## src/rtl/pwm_breath_seq.sv

```systemverilog
// Breathing-LED sequencer: a free-running period counter drives a PWM compare,
// and an FSM ramps the duty word up and down once per period.
// Build option: PWM_BREATH_REG_OUT_EN registers the pwm pin (one clk of added latency).
module pwm_breath_seq #(
    parameter logic [15:0] PERIOD       = 16'd25000,
    parameter logic [15:0] STEP         = 16'd250,
    parameter logic [15:0] HOLD_PERIODS = 16'd50
) (
    input  logic        clk,
    input  logic        rst,
    input  logic        start,
    input  logic        stop,
    output logic        pwm,
    output logic [15:0] duty,
    output logic        busy,
    output logic        cycle_done
);

    localparam int unsigned DW = 16;
    localparam int unsigned SW = DW + 1;

    localparam logic [2:0] ST_IDLE      = 3'd0;
    localparam logic [2:0] ST_RAMP_UP   = 3'd1;
    localparam logic [2:0] ST_HOLD_HI   = 3'd2;
    localparam logic [2:0] ST_RAMP_DOWN = 3'd3;
    localparam logic [2:0] ST_HOLD_LO   = 3'd4;

    logic [2:0]    state_q, state_d;
    logic [DW-1:0] cnt_q, cnt_d;
    logic [DW-1:0] duty_q, duty_d;
    logic [DW-1:0] hold_cnt_q, hold_cnt_d;
    logic          stop_pend_q, stop_pend_d;
    logic          busy_q, busy_d;
    logic          cycle_done_c;

    logic          period_end;
    logic          hold_last;
    logic [SW-1:0] sum_up;
    logic [DW-1:0] duty_up;
    logic [DW-1:0] duty_dn;

    // Period boundary, hold exit and saturating duty arithmetic.
    always_comb begin
        period_end = (cnt_q == PERIOD - DW'(1));
        if (HOLD_PERIODS == DW'(0)) begin
            hold_last = 1'b1;
        end else begin
            hold_last = period_end && (hold_cnt_q == HOLD_PERIODS - DW'(1));
        end
        sum_up  = SW'(duty_q) + SW'(STEP);
        duty_up = (sum_up >= SW'(PERIOD)) ? PERIOD : sum_up[DW-1:0];
        duty_dn = (duty_q > STEP) ? (duty_q - STEP) : DW'(0);
    end

    // Next-state logic; duty and state both change on the period_end edge.
    always_comb begin
        state_d      = state_q;
        cnt_d        = cnt_q;
        duty_d       = duty_q;
        hold_cnt_d   = hold_cnt_q;
        stop_pend_d  = stop_pend_q;
        cycle_done_c = 1'b0;

        if (state_q != ST_IDLE) begin
            cnt_d = period_end ? DW'(0) : (cnt_q + DW'(1));
            if (stop) begin
                stop_pend_d = 1'b1;
            end
        end

        case (state_q)
            ST_IDLE: begin
                cnt_d      = DW'(0);
                duty_d     = DW'(0);
                hold_cnt_d = DW'(0);
                if (start) begin
                    state_d     = ST_RAMP_UP;
                    stop_pend_d = stop;
                end
            end
            ST_RAMP_UP: begin
                if (period_end) begin
                    duty_d = duty_up;
                    if (duty_up == PERIOD) begin
                        state_d    = ST_HOLD_HI;
                        hold_cnt_d = DW'(0);
                    end
                end
            end
            ST_HOLD_HI: begin
                if (hold_last) begin
                    state_d    = ST_RAMP_DOWN;
                    hold_cnt_d = DW'(0);
                end else if (period_end) begin
                    hold_cnt_d = hold_cnt_q + DW'(1);
                end
            end
            ST_RAMP_DOWN: begin
                if (period_end) begin
                    duty_d = duty_dn;
                    if (duty_dn == DW'(0)) begin
                        state_d    = ST_HOLD_LO;
                        hold_cnt_d = DW'(0);
                    end
                end
            end
            ST_HOLD_LO: begin
                if (hold_last) begin
                    cycle_done_c = 1'b1;
                    hold_cnt_d   = DW'(0);
                    if (stop_pend_q) begin
                        state_d     = ST_IDLE;
                        stop_pend_d = 1'b0;
                        cnt_d       = DW'(0);
                        duty_d      = DW'(0);
                    end else begin
                        state_d = ST_RAMP_UP;
                    end
                end else if (period_end) begin
                    hold_cnt_d = hold_cnt_q + DW'(1);
                end
            end
            default: begin
                state_d     = ST_IDLE;
                cnt_d       = DW'(0);
                duty_d      = DW'(0);
                hold_cnt_d  = DW'(0);
                stop_pend_d = 1'b0;
            end
        endcase

        busy_d = (state_d != ST_IDLE);
    end

    always_ff @(posedge clk or posedge rst) begin
        if (rst) begin
            state_q     <= ST_IDLE;
            cnt_q       <= '0;
            duty_q      <= '0;
            hold_cnt_q  <= '0;
            stop_pend_q <= 1'b0;
            busy_q      <= 1'b0;
        end else begin
            state_q     <= state_d;
            cnt_q       <= cnt_d;
            duty_q      <= duty_d;
            hold_cnt_q  <= hold_cnt_d;
            stop_pend_q <= stop_pend_d;
            busy_q      <= busy_d;
        end
    end

`ifdef PWM_BREATH_REG_OUT_EN
    logic pwm_q, pwm_d;

    always_comb begin
        pwm_d = (cnt_q < duty_q);
    end

    always_ff @(posedge clk or posedge rst) begin
        if (rst) begin
            pwm_q <= 1'b0;
        end else begin
            pwm_q <= pwm_d;
        end
    end

    assign pwm = pwm_q;
`else
    // Compare straight off the counter/duty flops; reset clears both, so pwm falls with rst.
    assign pwm = (cnt_q < duty_q);
`endif

    assign duty       = duty_q;
    assign busy       = busy_q;
    assign cycle_done = cycle_done_c;

endmodule

```

## config.mk

```make
export PLATFORM = asap7
export DESIGN_NAME = pwm_breath_seq
export DESIGN_NICKNAME = d
export VERILOG_FILES = /design/src/rtl/pwm_breath_seq.sv
export SDC_FILE = /design/constraint.sdc
export NUM_CORES = 1
export LEC_CHECK = 0
export BUFFER_PORTS_ARGS = -buffer_cell BUFx3_ASAP7_75t_R
export CORE_MARGIN = 1.2
export CORE_UTILIZATION = 39
export CORNER = WC
export DETAILED_ROUTE_END_ITERATION = 16
export SYNTH_ARGS = -nofsm -noshare
export SYNTH_HDL_FRONTEND = slang
export SYNTH_SLANG_ARGS = --single-unit
```

## constraint.sdc

```tcl
# times in ps, capacitances in fF
create_clock -name clk -period 560 [get_ports clk]
set_clock_uncertainty 15 [all_clocks]
set_input_delay 84 -clock clk [delete_from_list [all_inputs] [get_ports clk]]
set_output_delay 84 -clock clk [all_outputs]
set_load 2 [all_outputs]
```

After elaboration in Yosys (flattened, before gate mapping)
Cells that the tools add are included.

Input bits: 4. Output and inout bits: 19. Word-level logic and storage cells: 73. Flip-flop bits (word level): 53.

Add/subtract/negate cells: 4. Reduce and logical (&&, ||, !) cells: 9. Order comparisons: 3. Bitwise operators: 1. Eq/ne operators: 14. Mux-type cells: 36.

Operators with widths (count): $mux 16 (16); $pmux 16 s4 (1); $pmux 16 s3 (1); $add 16x1->16 const B (2); $eq 16x15->1 const B (2); $pmux 16 s2 (1); $mux 3 (7); $add 16x8->17 const B (1); $ge 17x15->1 const B (1); $eq 16x6->1 const B (1); $gt 16x8->1 const B (1); $logic_not 16->1 (1); $lt 16x16->1 (1); $sub 16x8->16 const B (1); $pmux 3 s5 (1); $ne 2x2->1 const B (6); $reduce_and 5->1 (2); $mux 1 (8); $eq 3x2->1 const B (2); $reduce_bool 3->1 (2); $eq 3x1->1 const B (1); $eq 3x3->1 const B (1); $logic_not 3->1 (1); $ne 3x1->1 const B (1); 5 further kinds (5).

Logic depth before layout (Yosys ltp)
Depth in word-level cells: 8. Mapped depth: 10. Gate-level depth less buffers: 7.

Worst setup path before layout
OpenSTA, ideal clock, no wires.

Path kind: register to register. From: register cnt_q[1]. To: register cnt_q[15]. Arrival: 554.6 ps. Buffers on the path: 1. Cell stages (with the launch flop): 9. Clock period less this slack: 603.6 ps. Required time: 511.0 ps. Path slack: -43.6 ps. Library setup time: 34.0 ps. Cells stage by stage: DFFASRHQNx1 -> BUFx2 -> OR3x1 -> OR4x1 -> OR4x1 -> OR4x1 -> OR3x1 -> XOR2x2 -> AND2x2.

Word-level cells in the longest chain between the ends: 6. Elaborated cells on any way between the ends: 8. Those cells by class: 1 x add/sub; 1 x eq/ne; 5 x mux; 1 x reduce/logical.

RTL lines: from (decl) (line 29) `logic [DW-1:0] cnt_q, cnt_d;`; from (signal assigned) (line 145) `cnt_q <= cnt_d;`; $add 16x1->16 / $eq 16x15->1 (equally long branches) (line 65, 44); $mux 16 (line 65) `cnt_d = period_end ? DW'(0) : (cnt_q + DW'(1));`; $mux 16 (line 64) `if (state_q != ST_IDLE) begin`; $mux 16 (line 111) `if (stop_pend_q) begin`; $mux 16 (line 108) `if (hold_last) begin`; $pmux 16 s2 * (line 71) `case (state_q)`; net cnt_d[15] (line 29).

Mark *: on every way through the listed nets, which the timed path passes. The rest lies on a longest branch. A chain may end at the register's enable or synchronous reset.

Worst setup path in the final report
From: register cnt_q[3]. To: output port pwm.

Word-level cells in the longest chain between the ends: 1.

RTL lines: $lt 16x16->1 (line 171) `assign pwm = (cnt_q < duty_q);`; to (decl) (line 13) `output logic pwm,`.

No other way between the ends.

==> results by group <==
Detailed routing
  – Final wirelength: 1.330 mm
  – Avg WL per Cell: 1.950 µm
  – Vias per cell: ~7.2
  – Via Count: slightly below 5,000
  – M4 Wirelength: 111 µm
  – Post-route DRC: 0
  – M3 wire len: 639 µm
  – ANT nets after route: 0
  – 1st-pass router iterations: 4
  – M2 WL: between 500 and 600 µm
  – Top routing layer in use: M5
  – Drt first-iter violations: 151

Floorplanning
  – CORE AREA: 148.9 µm²
  – Die H: 14.73 µm
  – Die width: 14.73 µm
  – I/O Pins: 23
  – Starting Density: 0.3980
  – Die area: approximately 220 µm²
  – # rows: 45

Power
  – Power Dens Cells: 4509 nW/µm²
  – Worst VDD drop: 0.001318 V
  – LEAKAGE: 839.5 nW

Run status
  – Failing checks: setup timing
  – Status: finished with violations

Timing
  – RSZ-0062 raised after global routing: true
  – WHS: approximately 10 ps
  – Final WS setup: -35.19 ps
  – Period utilisation layout: 1.063
  – Slew HR: 0.4327
  – Fin. max-slew vios: 0
  – Fmax achieved: 1.680 GHz
  – Final setup violating endpoints: 2
  – Worst-Margin Slew: 181.5 ps
  – Setup total negative slack: -37.29 ps
  – Final Hold Vio Count: 0
  – Post-layout min period: 595.2 ps

Logic synthesis
  – Synth Register Bits: 53
  – Cell with the most instances after synthesis: INVx1
  – Asr flop ratio synth: 1.000
  – Synth cell types: 33
  – Avg Cell Area, Syn: approximately 0.13 µm²
  – Register area share after synthesis: 0.3389
  – Synth Flop Type: DFFASRHQNx1
  – Synth area leaders: DFFASRHQNx1 34%, AND3x1 6.2%, AO21x1 4.9%
  – Synth area leader: DFFASRHQNx1
  – Warnings from Yosys: 1
  – Post-synth top cells: 54 x INVx1, 53 x DFFASRHQNx1, 42 x AND3x1
  – Post-synthesis cell count: ~470
  – Post-Syn Area: between 50 and 60 µm²
  – Synth top area share: 0.3389

Setup path
  – Worst flop-to-flop path endpoint: cnt_q[15]
  – Worst setup EP type: primary output
  – Crit path from: cnt_q[3]
  – Crit path kind: reg -> out
  – Crit path to: pwm
  – R2R cell count: 8
  – Critical R2R Launch: cnt_q[2]
  – Crit Path Max Fanout: 3
  – Arrival time worst endpoint: 496 ps
  – Crit start category: register
  – Worst Path Required: 461 ps
  – Reg2reg setup slack: -2 ps

Place
  – Port Buf Inserts: 22
  – DPL Wire Length: 980.2 µm
  – GPL Wtd Cong: 0.5699
  – Post-DP Area: 67.78 µm²
  – Placed cell count: between 600 and 700

Global routing
  – GRT Total Usage: 0.07577
  – First-pass GRT wire length: 2.099 mm
  – Pin count of the biggest net entering global routing: 30
  – Vias in the first global route: 4,304
  – GRT overflow: 0

Hold path
  – Worst Hold Class: in -> async

CTS
  – Hold_buf cts: 0
  – Root Buffer: BUFx4
  – TritonCTS clock tree: done
  – Clock slew at reported path FFs: 43 ps
  – CTS HTree Levels: 2
  – CTS sink count: 53
  – CTS buffer count: 5
  – Clk buf depth: 2
  – Worst skew pair latency: 89 ps

Cells and area
  – Final Core Density: 0.4742
  – Area Overhead vs Synth: 19.13%
  – Diode count: 0
  – Multi-input combinational cell area: 34.60 µm²
  – FF/Latch Area: 20.09 µm²
  – Share of cells above drive strength 1: 0.3530
  – Nets: ~600
  – Final Cell Area: 70.63 µm²
  – Non-Filler Instances: about 680
  – Number of fill cells: 812

Job
  – Max Cap Viol: 0
area by class of cell:
type | count | area share
repair buffers | 97 | 0.1109
inverters | 54 | 0.03468
well taps | 90 | 0.03716
clock buffers | 6 | 0.01012
tie cells | 53 | 0.03282
flip-flops and latches | 53 | 0.2845
multi-input cells | 329 | 0.4899
worst min-delay path by stage:
stage / end / slack (ps) / depth (start not counted)
after floorplan: hold_cnt_q[11] / 84 / 1
final: duty[11] / 10 / 2
after detailed placement: hold_cnt_q[15] / 93 / 2
after global placement: hold_cnt_q[15] / 93 / 2
after CTS: duty[11] / 12 / 2
after global routing: duty[11] / 11 / 2
sequential cells by signal, indices dropped and copies added, names as in the netlist:
name / cells
cnt_q: 16
duty: 16
stop_pend_q: 1
state_q: 3
busy: 1
hold_cnt_q: 16
critical path, stage by stage, from the launching register on:
cell and delay (ps):
DFFASRHQNx1 95, BUFx3 35, INVx2 12, OA211x2 47
AO21x1 35, OR4x1 52, AO221x1 49, AO21x1 35
NAND2x1 20, BUFx3 29
stage by stage:
stage | setup WS (ps) | power (mW)
finish | -35.19 | 0.3184
floorplan | -31.35 | 0.2290
CTS | -37.21 | 0.3172
global placement | 21.89 | 0.2585
detailed placement | 17.23 | 0.2599
global route | -56.47 | 0.3315
cell families after synthesis:
group / share of synthesized area
AO/OA/AOI/OAI: 0.2450
buffers and inverters: 0.08731
flip-flops: 0.3389
adder cells (fa/ha/maj): 0.006640
other: 0.0007378
AND/OR/NAND/NOR: 0.2971
XOR/XNOR: 0.02435
per-layer routing:
layer  GRT usage  vias to the layer above
M5       0.02178                        0
M6             0                        0
M2        0.1856                     2717
M7             0                        -
M3        0.1475                      259
M1             -                     1884
M4       0.01421                       18
what timing repair did:
item / in CTS / in global routing
cloned: 0 / 1
setup endpoints to repair: 2 / 21
pin swaps: 10 / 18
setup buffers: 12 / 6
gates resized for setup: 11 / 11
cells in the final DEF, fill, tap and decap left out, drive strengths merged, types with 2 or more instances in the layout:
| cell type | Yosys | routed |
|---|---|---|
| OR5 | 4 | 4 |
| AO22 | 13 | 13 |
| AO21 | 33 | 33 |
| TIEHI | 1 | 53 |
| AND5 | 12 | 12 |
| OR4 | 19 | 19 |
| NOR2 | 16 | 16 |
| NOR3 | 2 | 2 |
| DFFASRHQN | 53 | 53 |
| XOR2 | 3 | 3 |
| OA21 | 26 | 26 |
| AOI22 | 3 | 3 |
| OA222 | 2 | 2 |
| OA211 | 12 | 12 |
| AO211 | 2 | 3 |
| INV | 54 | 54 |
| BUF | 38 | 103 |
| AND4 | 13 | 13 |
| AND3 | 42 | 42 |
| XNOR2 | 6 | 6 |
| AOI21 | 7 | 7 |
| NAND2 | 22 | 22 |
| OR2 | 8 | 8 |
| OR3 | 24 | 24 |
| AO221 | 5 | 5 |
| OA22 | 2 | 2 |
| OAI21 | 15 | 15 |
| AND2 | 27 | 27 |
| AO32 | 5 | 5 |
| MAJ | 3 | 3 |
power by group:
| part | internal (mW) | switching (mW) | total [mW] |
|---|---|---|---|
| Combinational | 0.0943 | 0.0879 | 0.183 |
| Clock | 0.0186 | 0.0270 | 0.0456 |
| Sequential | 0.0790 | 0.0109 | 0.0900 |
| Total | 0.192 | 0.126 | 0.318 |
Note: power is estimated with default switching activity, not from simulation.
